## config.mk

```make
export PLATFORM = ihp-sg13g2
export DESIGN_NAME = dma_priority_arbiter
export DESIGN_NICKNAME = d
export VERILOG_FILES = /design/src/rtl/dma_priority_arbiter.sv
export SDC_FILE = /design/constraint.sdc
export NUM_CORES = 1
export LEC_CHECK = 0
export BUFFER_PORTS_ARGS = -buffer_cell sg13g2_buf_4
export CORE_MARGIN = 24
export CORE_UTILIZATION = 47
export CTS_CLUSTER_DIAMETER = 150
export DETAILED_ROUTE_END_ITERATION = 10
export PLACE_DENSITY = 0.79
export SYNTH_ARGS = -nofsm -noshare
export SYNTH_HDL_FRONTEND = slang
export SYNTH_SLANG_ARGS = --single-unit
```

## constraint.sdc

```tcl
create_clock -name CLK -period 1.1 [get_ports CLK]
set_input_delay 0.11 -clock CLK [delete_from_list [all_inputs] [get_ports CLK]]
set_output_delay 0.11 -clock CLK [all_outputs]
set_load 0.01 [all_outputs]
```

## src/rtl/dma_priority_arbiter.sv

```systemverilog
// dma_priority_arbiter: request-side stage in front of the DMA timing FSM.
// It synchronises and polarity-corrects DREQ, applies the mask and software
// requests, picks a winner with fixed or rotating priority, holds that grant
// for the whole service, and drives the DACK pins while the FSM asks for it.
module dma_priority_arbiter #(
    parameter int NCH = 4
) (
    input  logic           CLK,
    input  logic           RESET,
    input  logic [NCH-1:0] DREQ,
    input  logic [7:0]     commandReg,
    input  logic [NCH-1:0] maskReg,
    input  logic [NCH-1:0] requestReg,
    input  logic           IDLE_CYCLE,
    input  logic           validDACK,
    input  logic           serviceDone,
    output logic [NCH-1:0] VALID_DREQ,
    output logic [NCH-1:0] DACK,
    output logic [1:0]     activeCh,
    output logic [NCH-1:0] reqStatus
);

    typedef enum logic {
        ArbIdle = 1'b0,
        ArbHold = 1'b1
    } arbState_t;

    arbState_t      state, stateNext;
    logic [NCH-1:0] dreqS;
    logic [NCH-1:0] eff;
    logic [NCH-1:0] validNext;
    logic [NCH-1:0] dackNext;
    logic [1:0]     lowPri, lowPriNext;
    logic [1:0]     activeChNext;
    logic [1:0]     win;
    logic [1:0]     idx;
    logic           winFound;
    logic           grantHeld;
    logic           arbGo;

    // Command bit aliases
    logic ctrlDisable, rotatePri, dreqActLow, dackActHigh;
    assign ctrlDisable = commandReg[2];
    assign rotatePri   = commandReg[4];
    assign dreqActLow  = commandReg[6];
    assign dackActHigh = commandReg[7];

    assign grantHeld = (state == ArbHold);

    // Software requests bypass the mask; hardware requests do not.
    assign eff = (dreqS & ~maskReg) | requestReg;

    // Single-stage DREQ synchroniser with polarity folded in ahead of the
    // flop, plus the status request bits (mask deliberately ignored there).
    always_ff @(posedge CLK) begin
        if (RESET) begin
            dreqS     <= '0;
            reqStatus <= '0;
        end else begin
            dreqS     <= DREQ ^ {NCH{dreqActLow}};
            reqStatus <= dreqS | requestReg;
        end
    end

    // Winner search: fixed scans up from ch0, rotating scans up from the
    // channel after the last one serviced, wrapping 3 -> 0.
    always_comb begin
        win      = '0;
        winFound = 1'b0;
        idx      = '0;
        for (int i = 0; i < NCH; i++) begin
            if (rotatePri) idx = lowPri + 2'(i + 1);
            else           idx = 2'(i);
            if (!winFound && eff[idx]) begin
                win      = idx;
                winFound = 1'b1;
            end
        end
    end

    // New grant only from idle, not disabled, and never on a release edge.
    assign arbGo = IDLE_CYCLE & ~grantHeld & ~ctrlDisable & ~serviceDone & winFound;

    // Grant FSM next-state: idle waits for a winner, hold waits for release.
    always_comb begin
        stateNext    = state;
        validNext    = VALID_DREQ;
        activeChNext = activeCh;
        lowPriNext   = lowPri;
        case (state)
            ArbIdle: begin
                if (arbGo) begin
                    stateNext    = ArbHold;
                    validNext    = 4'b0001 << win;
                    activeChNext = win;
                end
            end
            ArbHold: begin
                if (serviceDone) begin
                    stateNext = ArbIdle;
                    validNext = '0;
                    if (rotatePri) lowPriNext = activeCh;
                end
            end
            default: begin
                stateNext = ArbIdle;
                validNext = '0;
            end
        endcase
    end

    // Grant FSM state register; lowPri=3 makes ch0 first after reset.
    always_ff @(posedge CLK) begin
        if (RESET) begin
            state      <= ArbIdle;
            VALID_DREQ <= '0;
            activeCh   <= '0;
            lowPri     <= 2'd3;
        end else begin
            state      <= stateNext;
            VALID_DREQ <= validNext;
            activeCh   <= activeChNext;
            lowPri     <= lowPriNext;
        end
    end

    // Per-channel DACK level: active only for the held channel while the FSM
    // requests acknowledge, so at most one pin is ever active.
    for (genvar c = 0; c < NCH; c++) begin : gDack
        assign dackNext[c] = (validDACK & grantHeld & (activeCh == 2'(c))) ^ ~dackActHigh;
    end

    // Registered DACK pins; reset drives all high regardless of polarity.
    always_ff @(posedge CLK) begin
        if (RESET) DACK <= '1;
        else       DACK <= dackNext;
    end

endmodule

```

## ihp-sg13g2_excerpts/config.mk

```make
# Some lines of ihp-sg13g2/config.mk
# A value set with ?= is a default, which the design's own settings replace.
export DONT_USE_CELLS += \
sg13g2_lgcp_1 \
sg13g2_sighold \
sg13g2_slgcp_1 \
sg13g2_dfrbp_2
export CORE_MARGIN ?= 17.5
export PLACE_DENSITY ?= 0.65
export MIN_ROUTING_LAYER    ?= Metal2
export MAX_ROUTING_LAYER    ?= Metal5
```

## ihp-sg13g2_excerpts/tech.lef

```lef
# Some lines of ihp-sg13g2/lef/sg13g2_tech.lef
LAYER Metal1
  TYPE ROUTING ;
  DIRECTION HORIZONTAL ;
  PITCH 0.42 ;
  WIDTH 0.16 ;
END Metal1
LAYER Metal2
  TYPE ROUTING ;
  DIRECTION VERTICAL ;
  PITCH 0.48 ;
  WIDTH 0.20 ;
END Metal2
LAYER Metal3
  TYPE ROUTING ;
  DIRECTION HORIZONTAL ;
  PITCH 0.42 ;
  WIDTH 0.20 ;
END Metal3
LAYER Metal4
  TYPE ROUTING ;
  DIRECTION VERTICAL ;
  PITCH 0.48 ;
  WIDTH 0.20 ;
END Metal4
LAYER Metal5
  TYPE ROUTING ;
  DIRECTION HORIZONTAL ;
  PITCH 0.42 ;
  WIDTH 0.20 ;
END Metal5
# Some lines of ihp-sg13g2/lef/sg13g2_stdcell.lef
SITE CoreSite
  CLASS CORE ;
  SIZE 0.48 BY 3.78 ;
END CoreSite
```

## ihp-sg13g2_excerpts/setRC.tcl

```tcl
# Some lines of ihp-sg13g2/setRC.tcl
# Resistance in kohm and capacitance in pF, per um of wire. Final timing uses extracted values instead.
set_layer_rc -layer Metal2 -resistance 2.53519E-03 -capacitance 1.69121E-04
set_layer_rc -layer Metal3 -resistance 1.54329E-03 -capacitance 1.82832E-04
set_layer_rc -layer Metal4 -resistance 6.31424E-04 -capacitance 1.66454E-04
set_layer_rc -layer Metal5 -resistance 6.84051E-04 -capacitance 8.57431E-05
set_wire_rc -signal -resistance 2.07259E-03 -capacitance 1.73072E-04
set_wire_rc -clock -resistance 2.48603E-03 -capacitance 1.44812E-04
```

## ihp-sg13g2_excerpts/cells.lib

```liberty
/* Parts of the Liberty data used for synthesis and timing (excerpt, values as in the source).
   Cells: for some kinds of gate, the type with the most instances after synthesis of run 1. It also
   covers part of the worst setup path after synthesis of run 1. Delay tables are given for some
   arcs of that path, cut to the rows and columns near its slews and loads. Of an arc's conditions,
   only those that set its delay on the path are kept. Other cells, attributes and tables are
   omitted. */
/* ihp-sg13g2/lib/sg13g2_stdcell_typ_1p20V_25C.lib */
library (sg13g2_stdcell_typ_1p20V_25C) {
  delay_model : table_lookup;
  capacitive_load_unit (1,pf);
  leakage_power_unit : "1pW";
  time_unit : "1ns";
  voltage_unit : "1V";
  nom_temperature : 25;
  nom_voltage : 1.2;
  operating_conditions (sg13g2_stdcell_typ_1p20V_25C) {
    process : 1;
    temperature : 25;
    voltage : 1.2;
  }
  lu_table_template (TIMING_DELAY_7x7ds1) {
    variable_1 : input_net_transition;
    variable_2 : total_output_net_capacitance;
  }
  cell (sg13g2_a21o_1) {
    area : 12.7008;
    pin (X) {
      direction : "output";
      function : "((A1*A2)+B1)";
      timing () {
        related_pin : "A1";
        timing_sense : positive_unate;
        timing_type : combinational;
        when : "!B1";
        cell_fall (TIMING_DELAY_7x7ds1) {
          index_1 ("0.0186, 0.0966, 0.174");
          index_2 ("0.001, 0.0234");
          values ( \
            "0.0920313, 0.15567", \
            "0.121914, 0.18623", \
            "0.142003, 0.208081" \
          );
        }
      }
    }
    pin (A1) {
      direction : "input";
      capacitance : 0.00271758;
    }
    pin (A2) {
      direction : "input";
      capacitance : 0.00280734;
    }
    pin (B1) {
      direction : "input";
      capacitance : 0.00263163;
    }
  }
  cell (sg13g2_a21oi_1) {
    area : 9.072;
    cell_leakage_power : 114.477;
    pin (Y) {
      direction : "output";
      function : "!((A1*A2)+B1)";
    }
    pin (A1) {
      direction : "input";
      capacitance : 0.00301392;
    }
    pin (A2) {
      direction : "input";
      capacitance : 0.00304949;
    }
    pin (B1) {
      direction : "input";
      capacitance : 0.00287829;
    }
  }
  cell (sg13g2_dfrbpq_1) {
    area : 48.9888;
    cell_leakage_power : 510.516;
    pin (Q) {
      direction : "output";
      function : "IQ";
      timing () {
        related_pin : "CLK";
        timing_sense : non_unate;
        timing_type : rising_edge;
        cell_rise (TIMING_DELAY_7x7ds1) {
          index_1 ("0.0186, 0.0966");
          index_2 ("0.001, 0.0234");
          values ( \
            "0.156312, 0.221556", \
            "0.193883, 0.259702" \
          );
        }
      }
    }
    pin (CLK) {
      direction : "input";
      capacitance : 0.00276968;
    }
    pin (D) {
      direction : "input";
      capacitance : 0.00141962;
    }
    pin (RESET_B) {
      direction : "input";
      capacitance : 0.00508666;
    }
    ff (IQ,IQN) {
      clear : "RESET_B'";
      clocked_on : "CLK";
      next_state : "D";
    }
  }
  cell (sg13g2_inv_1) {
    area : 5.4432;
    cell_leakage_power : 63.0032;
    pin (Y) {
      direction : "output";
      function : "!(A)";
    }
    pin (A) {
      direction : "input";
      capacitance : 0.00286745;
    }
  }
  cell (sg13g2_nand2_1) {
    area : 7.2576;
    cell_leakage_power : 81.2456;
    pin (Y) {
      direction : "output";
      function : "!(A*B)";
    }
    pin (A) {
      direction : "input";
      capacitance : 0.00288593;
    }
    pin (B) {
      direction : "input";
      capacitance : 0.00297812;
    }
  }
  cell (sg13g2_nand2_2) {
    area : 10.8864;
    pin (Y) {
      direction : "output";
      function : "!(A*B)";
      timing () {
        related_pin : "B";
        timing_sense : negative_unate;
        timing_type : combinational;
        cell_fall (TIMING_DELAY_7x7ds1) {
          index_1 ("0.0186, 0.0966, 0.174");
          index_2 ("0.001, 0.0468, 0.078");
          values ( \
            "0.0335398, 0.133185, 0.199677", \
            "0.0573555, 0.170153, 0.237361", \
            "0.0707263, 0.201703, 0.271956" \
          );
        }
      }
    }
    pin (A) {
      direction : "input";
      capacitance : 0.00559162;
    }
    pin (B) {
      direction : "input";
      capacitance : 0.00571313;
    }
  }
  cell (sg13g2_nor2_1) {
    area : 7.2576;
    cell_leakage_power : 82.9235;
    pin (Y) {
      direction : "output";
      function : "!(A+B)";
    }
    pin (A) {
      direction : "input";
      capacitance : 0.00304068;
    }
    pin (B) {
      direction : "input";
      capacitance : 0.00291906;
    }
  }
  cell (sg13g2_o21ai_1) {
    area : 9.072;
    pin (Y) {
      direction : "output";
      function : "!((A1+A2)*B1)";
      timing () {
        related_pin : "A2";
        timing_sense : negative_unate;
        timing_type : combinational;
        cell_rise (TIMING_DELAY_7x7ds1) {
          index_1 ("0.0186, 0.0966");
          index_2 ("0.001, 0.0234");
          values ( \
            "0.0584838, 0.216364", \
            "0.0878974, 0.251992" \
          );
        }
      }
    }
    pin (A1) {
      direction : "input";
      capacitance : 0.00337155;
    }
    pin (A2) {
      direction : "input";
      capacitance : 0.0033406;
    }
    pin (B1) {
      direction : "input";
      capacitance : 0.00320963;
    }
  }
  cell (sg13g2_xor2_1) {
    area : 14.5152;
    pin (X) {
      direction : "output";
      function : "(A^B)";
      timing () {
        related_pin : "A";
        timing_sense : positive_unate;
        timing_type : combinational;
        when : "!B";
        cell_rise (TIMING_DELAY_7x7ds1) {
          index_1 ("0.0186, 0.0966, 0.174");
          index_2 ("0.001, 0.0234, 0.039");
          values ( \
            "0.0718354, 0.20564, 0.296091", \
            "0.108702, 0.241829, 0.332504", \
            "0.133612, 0.266107, 0.356604" \
          );
        }
      }
    }
    pin (A) {
      direction : "input";
      capacitance : 0.00574527;
    }
    pin (B) {
      direction : "input";
      capacitance : 0.00513561;
    }
  }
}
```

Cells and area after synthesis of run 1, for the excerpt's cell types
{ "synth_cells_by_type": {"columns": ["cell_type", "count", "total_area_um2"], "rows": [
  ["dfrbpq_1", 21, 1028.8],
  ["nor2_1", 13, 94.3],
  ["inv_1", 12, 65.3],
  ["nand2_1", 10, 72.6],
  ["a21oi_1", 9, 81.6],
  ["o21ai_1", 9, 81.6],
  ["a21o_1", 5, 63.5],
  ["xor2_1", 3, 43.5],
  ["nand2_2", 1, 10.9],
  ["types not in the excerpt (20)", 54, 629.6],
  ["all cells", 137, 2171.8]
]} }

Cell delays on the worst setup path before layout of run 1
No wires, ideal clock.
{ "synth_launch": {"path_kind": "reg-to-reg", "launch_clock_arrival_ns": 0.0000} }
{ "synth_arcs": {"columns": ["cell_type", "pins", "edges", "input_slew_ns", "fanout", "output_load_pF", "cell_delay_ns", "t_out_ns"], "rows": [
  ["dfrbpq_1", "CLK->Q", "rise->rise", 0.0000, 7, 0.0228, 0.2108, 0.2108],
  ["xor2_1", "A->X", "rise->rise", 0.1009, 1, 0.0060, 0.1395, 0.3503],
  ["nand2_2", "B->Y", "rise->fall", 0.0821, 3, 0.0129, 0.0815, 0.4318],
  ["mux2_1", "S->X", "fall->rise", 0.0556, 1, 0.0031, 0.1379, 0.5697],
  ["nand3_1", "C->Y", "rise->fall", 0.0353, 3, 0.0085, 0.1086, 0.6782],
  ["a21o_1", "A1->X", "fall->fall", 0.1141, 2, 0.0063, 0.1418, 0.8200],
  ["o21ai_1", "A2->Y", "fall->rise", 0.0373, 1, 0.0014, 0.0684, 0.8885]
]} }
{ "synth_path_end": {"arrival_ns": 0.8885, "required_time_ns": 0.9730, "slack_ns": 0.0845} }

==> run metrics, run 1 <==
status=finished, violations left; failing checks=setup timing; Max-slew headroom=roughly nine tenths; Area growth, synth to finish=38.6%; critical path cell sequence=nor2b_2 -> nor4_2 -> nand2b_1 -> a221oi_1 -> or4_1 -> o21ai_1; syn avg cell area=approximately 16 sq um; post-layout power=1540 uW; crit path from=dreqS[2]; Synth area leader=dfrbpq_1; H-tree levels=2; Root Buffer=buf_2; via count=about 1100; placed instance area=2850 sq um; pwr/cell area=just over 500 nW/um^2; Main synth FF type=dfrbpq_1; num ports=39; max-cap viol count=0; die area=13500 sq um; global-route wire length before repair=roughly 7 mm; ANT cells=0; vias per std cell=between 5 and 6; post-synthesis cell count=about 140; gpl congestion=roughly 0.49; Setup WS pre-CTS=-0.0371 ns; RSZ-0062 raised after global routing=true; Core ar.=approximately 4300 sq um; simple-gate area share of the yosys netlist=28.7%; internal power=around 1300 uW; Worst setup SP type=register; die height=116 um; initial antenna violation count=0; DR DRC count=0; Max IR drop VDD=roughly 0.004 V; crit end category=register; Slowest cell on crit path=or4_1; Yosys cell types=29; HPWL after DPL=approximately 3.7 mm; Synth Register Bits=21; Die Wd=~120 um; gr ovfl total=0; max-fanout violation count=0; DR pass1 iterations=4; synthesized cell area=around 2200 sq um; clock-pin transition on the worst setup and hold timing paths=around 0.07 ns; CP bufs+invs=0; Top delay family on crit path=simple AND/OR/NAND/NOR gates; Worst-Margin Slew=0.238 ns; top cells by area, synth=dfrbpq_1 47%, nor2_1 4.3%, xnor2_1 4.0%, a21oi_1 3.8%, o21ai_1 3.8%; largest net degree at the start of global routing=9; GRT Total Usage=4.73%; Cell Rows=17; cts hold-fix bufs=0; setup violators final=5; Clock Sink Count=21; # Taps=0; post-synthesis sequential area ratio=47.4%; maximum clock rate=between 0.8 and 0.9 GHz; maximum fanout along the worst path=4; design area=3010 sq um; hold path startpoint=RESET; Yosys warning count=1; switching share of power=between 15 and 20%; Worst-Skew Late Latency=approximately 0.20 ns; Compound-Gate Fraction of Synth Area=11.8%; WL/cell=21.9 um; Final nets=~230; Post-Route Skew=0.00826 ns; Switch Pwr=around 280 uW; Initial Utilization=between 40% and 50%; CTS tree=done; fillcell total=~230; Max Root-Sink Buffers=2; CP peak stage delay=~0.25 ns; Post-Route WL=~4.6 mm; combinational family with the most area after synthesis=simple AND/OR/NAND/NOR gates; post-synthesis mux area share=roughly 1.7%; Combinational Power Share=between 10% and 20%; Flop pwr share=between 60% and 70%; crit path DAT=around 1.2 ns; share of layout cells above drive strength 1=roughly 29%; IO buf count=34; Clk pwr share=between 15 and 20%; post-route antenna net violation count=0; initial drt markers=around 110; total CTS buffers=5; Final Slew Violations=0; Synth top area share=between 40% and 50%; post-synthesis xor/xnor area fraction=~6.0%; required time of the critical path=roughly 1.2 ns; minimum clock period after layout=between 1 and 1.5 ns; Final Hold Viols=0; Leak=approximately 0.10 uW; critical path type=register to register; vias in the first global route=around 1100; setup ws final=-0.0510 ns; Hold WC Path Type=input port to register; reg2reg start=dreqS[2]; period utilization=105%
power by group through the flow:
stage	registers, uW	clock network, uW	logic [uW]
2_1_floorplan	1080	0	96.5
3_3_place_gp	1070	0	198
3_5_place_dp	1070	0	205
4_1_cts	1060	277	208
5_1_grt	1060	307	240
6_report	1060	268	218
path summary, 6_finish.rpt:
path / end / slack (ns) / cells past startpoint
max: VALID_DREQ[1] / -0.05 / 6
min: activeCh[0] / 0.06 / 2
max reg2reg: VALID_DREQ[1] / -0.05 / 6
min reg2reg: VALID_DREQ[3] / 0.31 / 2
cell usage after synthesis (4+ instances only):
cell type and count:
dfrbpq_1 21, nor2_1 13, inv_1 12, nand2_1 10, a21oi_1 9, o21ai_1 9, nand2b_1 8, xnor2_1 6
a21o_1 5, nand3_1 5, nor3_1 5, nor2b_2 4
metrics by stage:
step / instances / hold WS [ns] / TNS (ns) / utilization [%]
CTS: 208 / 0.0503 / -0.192 / 67.6
detailed placement: 197 / 0.267 / -0.164 / 65.6
global placement: 197 / 0.267 / 0 / 65.6
floorplan: 157 / 0.218 / 0 / -
finish: 210 / 0.0557 / -0.206 / 69.2
global route: 210 / 0.0390 / -0.733 / 69.2
cell usage in the layout (no fill, tap or decap), types with 5 or more instances in the layout:
| cell type | instances |
|---|---|
| xnor2_1 | 6 |
| nor2_1 | 12 |
| dfrbpq_1 | 18 |
| buf_4 | 34 |
| inv_1 | 15 |
| o21ai_1 | 9 |
| nand2b_1 | 7 |
| buf_2 | 5 |
| tiehi | 21 |
| a21oi_1 | 8 |
| nand2_1 | 9 |
| nand3_1 | 5 |
| buf_1 | 13 |
sequential cells by signal (all words and copies together), names as in the netlist:
register	count
activeCh	2
lowPri	2
VALID_DREQ	4
grantHeld	1
reqStatus	4
DACK	4
dreqS	4
cells by family after synthesis:
family | Yosys count
simple gates | 64
flops | 21
other cells | 1
xor+xnor | 9
mux | 2
buf+inv | 15
compound gates | 25
layout make-up:
class	instances	area (sq um)	area share [%]
clock inverter	3	16.3	0.542
sequential	21	1030	34.4
timing repair buffer	48	611	20.3
multi-input combinational	100	1090	36.0
clock buffer	5	45.4	1.51
tie	21	152	5.06
inverter	12	65.3	2.17
routing by layer:
layer   GRT usage [%]  wire length, um
Metal2           13.0             2660
Metal3           6.68             1740
Metal4              0              204
Metal5              0                0
what timing repair did:
item	4_1_cts	5_1_grt
pin swaps	9	5
setup endpoints to repair	6	7
gates resized for setup	2	10
setup buffers	3	2
(Power assumes the default switching activity.)
==> run 2, diff against run 1 <==
Settings changed: RECOVER_POWER set to 50.
==> run metrics, run 2 (same netlist as run 1, synthesis figures left out) <==
gr ovfl total=0; Max-slew headroom=between 90% and 100%; Area growth, synth to finish=38.3%; hold slack=between 0.08 and 0.09 ns; WL/cell=around 22 um; Hold WC Path Type=input port to register; die height=116 um; failing checks=setup timing; HPWL after DPL=3.72 mm; gpl congestion=a little under 0.5; Clk pwr share=between 15 and 20%; Hold Path Cell Cnt=3; total CTS buffers=5; share of layout cells above drive strength 1=28.1%; Post-Route Skew=~0.0082 ns; Final nets=234; GRT Total Usage=around 4.7%; Max Root-Sink Buffers=2; maximum fanout along the worst path=4; via count=1121; DR DRC count=0; worst r2r path cells=6; status=finished, violations left; required time of the critical path=around 1.2 ns; switching share of power=18.4%; # Taps=0; Post-Route WL=between 4 and 5 mm; max-cap viol count=0; hold path startpoint=DREQ[3]; DR pass1 iterations=4; die area=13500 sq um; clock-pin transition on the worst setup and hold timing paths=roughly 0.070 ns; H-tree levels=2; Switch Pwr=around 280 uW; Flop pwr share=68.6%; Worst setup SP type=register; critical path type=register to register; vias per std cell=around 5.3; reg2reg setup slack=-0.05 ns; Final Hold Viols=0; most frequent cells in the layout=33 x buf_4, 21 x tiehi, 18 x dfrbpq_1, 15 x inv_1, 14 x buf_1; Clock Sink Count=21; post-layout power=between 1500 and 2000 uW; Combinational Power Share=between 10% and 20%; Final Slew Violations=0; minimum clock period after layout=1.15 ns; post-route antenna net violation count=0; Core ar.=between 4000 and 5000 sq um; Cell Rows=17; setup violators final=5; setup ws final=-0.0539 ns; hold worst-path end=dreqS[3]; reg2reg start=dreqS[2]; reg2reg end=VALID_DREQ[1]; initial drt markers=between 100 and 150; ANT cells=0; fillcell total=around 230; Worst-Skew Late Latency=about 0.20 ns; Root Buffer=buf_2; maximum clock rate=a little under 0.9 GHz; IO buf count=34; Leak=0.101 uW; vias in the first global route=about 1100; Die Wd=116 um; largest net degree at the start of global routing=9; cts hold-fix bufs=0; internal power=1260 uW; commonest non-fill, non-tap cell in the layout=buf_4; period utilization=105%; pwr/cell area=514 nW/um^2; crit path DAT=~1.2 ns; RSZ-0062 raised after global routing=true; Max IR drop VDD=between 0.003 and 0.004 V; num ports=39; crit end category=register; initial antenna violation count=0; Initial Utilization=49.9%; CTS tree=done; global-route wire length before repair=7.06 mm; max-fanout violation count=0; Worst-Margin Slew=around 0.24 ns
## run 2: layout make-up
cell class / instances / area, sq um / share of cell area [%]
Clock buffer: 5 / 45.4 / 1.51
Inverter: 12 / 65.3 / 2.18
Sequential cell: 21 / 1030 / 34.4
Clock inverter: 3 / 16.3 / 0.544
Tie cell: 21 / 152 / 5.08
Multi-Input combinational cell: 100 / 1090 / 36.1
Timing Repair Buffer: 48 / 604 / 20.1
## run 2: worst max-delay path by stage
stage / slack [ns] / end / from
after detailed placement: -0.04 / VALID_DREQ[3] / dreqS[2]
after global routing: -0.15 / activeCh[1] / dreqS[2]
after CTS: -0.05 / VALID_DREQ[1] / dreqS[2]
after floorplan: 0.08 / VALID_DREQ[2] / lowPri[1]
after global placement: 0.001 / VALID_DREQ[1] / dreqS[2]
final: -0.05 / VALID_DREQ[1] / dreqS[2]
## run 2: timing repair
action | in CTS | in global routing
setup buffers | 3 | 2
pin swaps | 9 | 5
setup endpoints to repair | 6 | 7
resized for setup | 2 | 10
hold endpoints to repair | 0 | 0
## run 2: critical path, cell delays in order (launching register included)
cell and delay [ns]:
dfrbpq_2 0.20, nor2b_2 0.10, nor4_2 0.15, nand2b_1 0.11
a221oi_1 0.11, or4_1 0.25, o21ai_1 0.09
## run 2: per-stage QoR
stage               worst slack (ns)  instance area (sq um)  cells  util (%)  TNS (ns)
floorplan                     0.0845                   2320    157         -         0
global placement            0.000975                   2850    197      65.6         0
detailed placement           -0.0371                   2850    197      65.6    -0.164
CTS                          -0.0459                   2940    208      67.6    -0.192
global route                  -0.146                   3000    210      69.0    -0.737
finish                       -0.0539                   3000    210      69.0    -0.219
## run 2: power by group through the flow
stage               clock (uW)  combinational (uW)  sequential, uW
finish                     268                 217            1060
global route               307                 238            1060
CTS                        277                 208            1060
detailed placement           0                 205            1070
global placement             0                 198            1070
floorplan                    0                96.5            1080
## run 2: metal layers
metal   up-vias  global-route usage (%)  part of all wire (%)  wire length [um]
Metal2      470                    13.0                    58              2670
Metal4        0                       0                   4.1               189
Metal3       47                    6.68                    38              1740
Metal5        -                       0                     0                 0
Metal1      604                       -                     -                 -
==> run 3, diff against run 2 <==
Settings changed: CORE_UTILIZATION 47 to 48, CTS_BUF_LIST set to sg13g2_buf_8, PLACE_DENSITY 0.79 to 0.8.
==> run metrics, run 3 (same netlist as run 1, synthesis figures left out) <==
status=finished, violations left; failing checks=setup timing; Post-Route WL=4.19 mm; area of the multi-input gates=~1100 sq um; # Taps=0; Placed Instances=approximately 200; routed wl Metal3=approximately 1.5 mm; clock-pin transition on the worst setup and hold timing paths=~0.030 ns; commonest non-fill, non-tap cell in the layout=buf_4; post-route antenna net violation count=0; Core Util, Final=around 69%; Final nets=around 230; num ports=39; vias per std cell=between 5 and 6; Leak=between 0.09 and 0.1 uW; cts hold-fix bufs=0; CTS tree=done; Die Wd=between 100 and 150 um; maximum clock rate=~0.9 GHz; die height=115 um; Initial Utilization=between 50% and 60%; WL/cell=20.3 um; Final Slew Violations=0; crit path DAT=about 1.1 ns; Metal4 wire len=approximately 70 um; Max-slew headroom=90.8%; critical path type=register to register; max-fanout violation count=0; setup ws final=-0.0101 ns; maximum fanout along the worst path=4; max-cap viol count=0; die area=about 13000 sq um; Combinational Power Share=between 10% and 20%; period utilization=101%; Root Buffer=buf_8; Max IR drop VDD=approximately 0.0046 V; RSZ-0062 raised after global routing=true; Max Root-Sink Buffers=2; gpl congestion=between 0.4 and 0.5; minimum clock period after layout=around 1.1 ns; pwr/cell area=602 nW/um^2; H-tree levels=2; uppermost routed layer=Metal4; initial antenna violation count=0; Worst setup SP type=register; internal power=approximately 1500 uW; Post-Route Skew=~0.0013 ns; Final Hold Viols=0; gr ovfl total=0; most frequent cells in the layout=27 x buf_4, 21 x tiehi, 18 x dfrbpq_1, 15 x inv_1, 14 x buf_1; initial drt markers=between 100 and 150; share of layout cells above drive strength 1=approximately 23%; Reg area=~1000 sq um; IO buf count=34; required time of the critical path=around 1.1 ns; non-filler cells, final=about 210; total CTS buffers=5; Cell Rows=17; Area growth, synth to finish=37.7%; via count=1052; Switch Pwr=~300 uW; Clk pwr share=around 30%; WL Metal2=2.64 mm; Core ar.=about 4300 sq um; HPWL after DPL=between 3 and 4 mm; switching share of power=between 15 and 20%; DR pass1 iterations=4; hold path startpoint=DREQ[0]; Worst-Margin Slew=0.230 ns; largest net degree at the start of global routing=9; reg2reg start=dreqS[1]; ANT cells=0; crit path from=dreqS[1]; Worst-Skew Late Latency=approximately 0.14 ns; fillcell total=~230; GRT Total Usage=about 4.6%; reg2reg setup slack=-0.01 ns; Flop pwr share=59.3%; vias in the first global route=about 1100; Hold WC Path Type=input port to register; setup TNS=-0.0101 ns; DR DRC count=0; setup violators final=1; Clock Sink Count=21; global-route wire length before repair=between 6 and 7 mm; crit end category=register
==> run 3: changes by cell type in the layout (fill, tap and decap cells not counted) <==
cell,delta
a21oi_1,+1
buf_4,-6
a21o_1,+1
buf_8,+4
dlygate4sd2_1,+3
a21oi_2,-1
nand2_1,+1
buf_2,-4
nor4_1,+1
nand2b_1,+1
nor4_2,-1
a21o_2,-1
nand2b_2,-1
nand2_2,-1
==> run 3: cell type report <==
class / count / area share (%)
multi-input combinational: 100 / 35.4
sequential: 21 / 34.6
timing repair buffer: 45 / 18.3
tie: 21 / 5.10
clock buffer: 5 / 3.94
inverter: 12 / 2.18
clock inverter: 3 / 0.546
==> run 3: path summary, 6_finish.rpt <==
kind	cells past startpoint	end
setup / recovery	6	VALID_DREQ[2]
hold / removal	3	dreqS[0]
setup reg to reg	6	VALID_DREQ[2]
hold reg to reg	2	VALID_DREQ[1]
==> run 3: timing repair <==
item,4_1_cts,5_1_grt
setup endpoints to repair,6,6
pin swaps,6,12
gates resized for setup,4,2
setup buffers,1,1
==> run 3: layer usage <==
| layer | vias to the layer above | track usage, % |
|---|---|---|
| Metal5 | - | 0 |
| Metal2 | 433 | 13.1 |
| Metal1 | 602 | - |
| Metal3 | 17 | 6.24 |
| Metal4 | 0 | 0 |
==> run 3: critical path, stage by stage, from the launching register on <==
cell and delay, ns:
dfrbpq_1 0.17, nor2b_2 0.10, or4_1 0.21, a21o_1 0.12, a21o_1 0.13, a21o_1 0.14
o21ai_1 0.10
==> run 3: power by group through the flow <==
stage,clock network [uW],registers [uW],logic (uW)
2_1_floorplan,0,1080,96.5
3_3_place_gp,0,1070,199
3_5_place_dp,0,1070,203
4_1_cts,548,1070,205
5_1_grt,584,1070,221
6_report,536,1070,198
==> run 3: metrics by stage <==
| step | worst slack, ns | hold slack [ns] | area (sq um) | total power (uW) |
|---|---|---|---|---|
| floorplan | 0.0845 | 0.218 | 2320 | 1170 |
| global placement | -0.00254 | 0.268 | 2850 | 1270 |
| detailed placement | -0.0246 | 0.268 | 2850 | 1280 |
| CTS | 0.000754 | 0.117 | 3010 | 1820 |
| global route | -0.0990 | 0.166 | 2990 | 1870 |
| finish | -0.0101 | 0.159 | 2990 | 1800 |
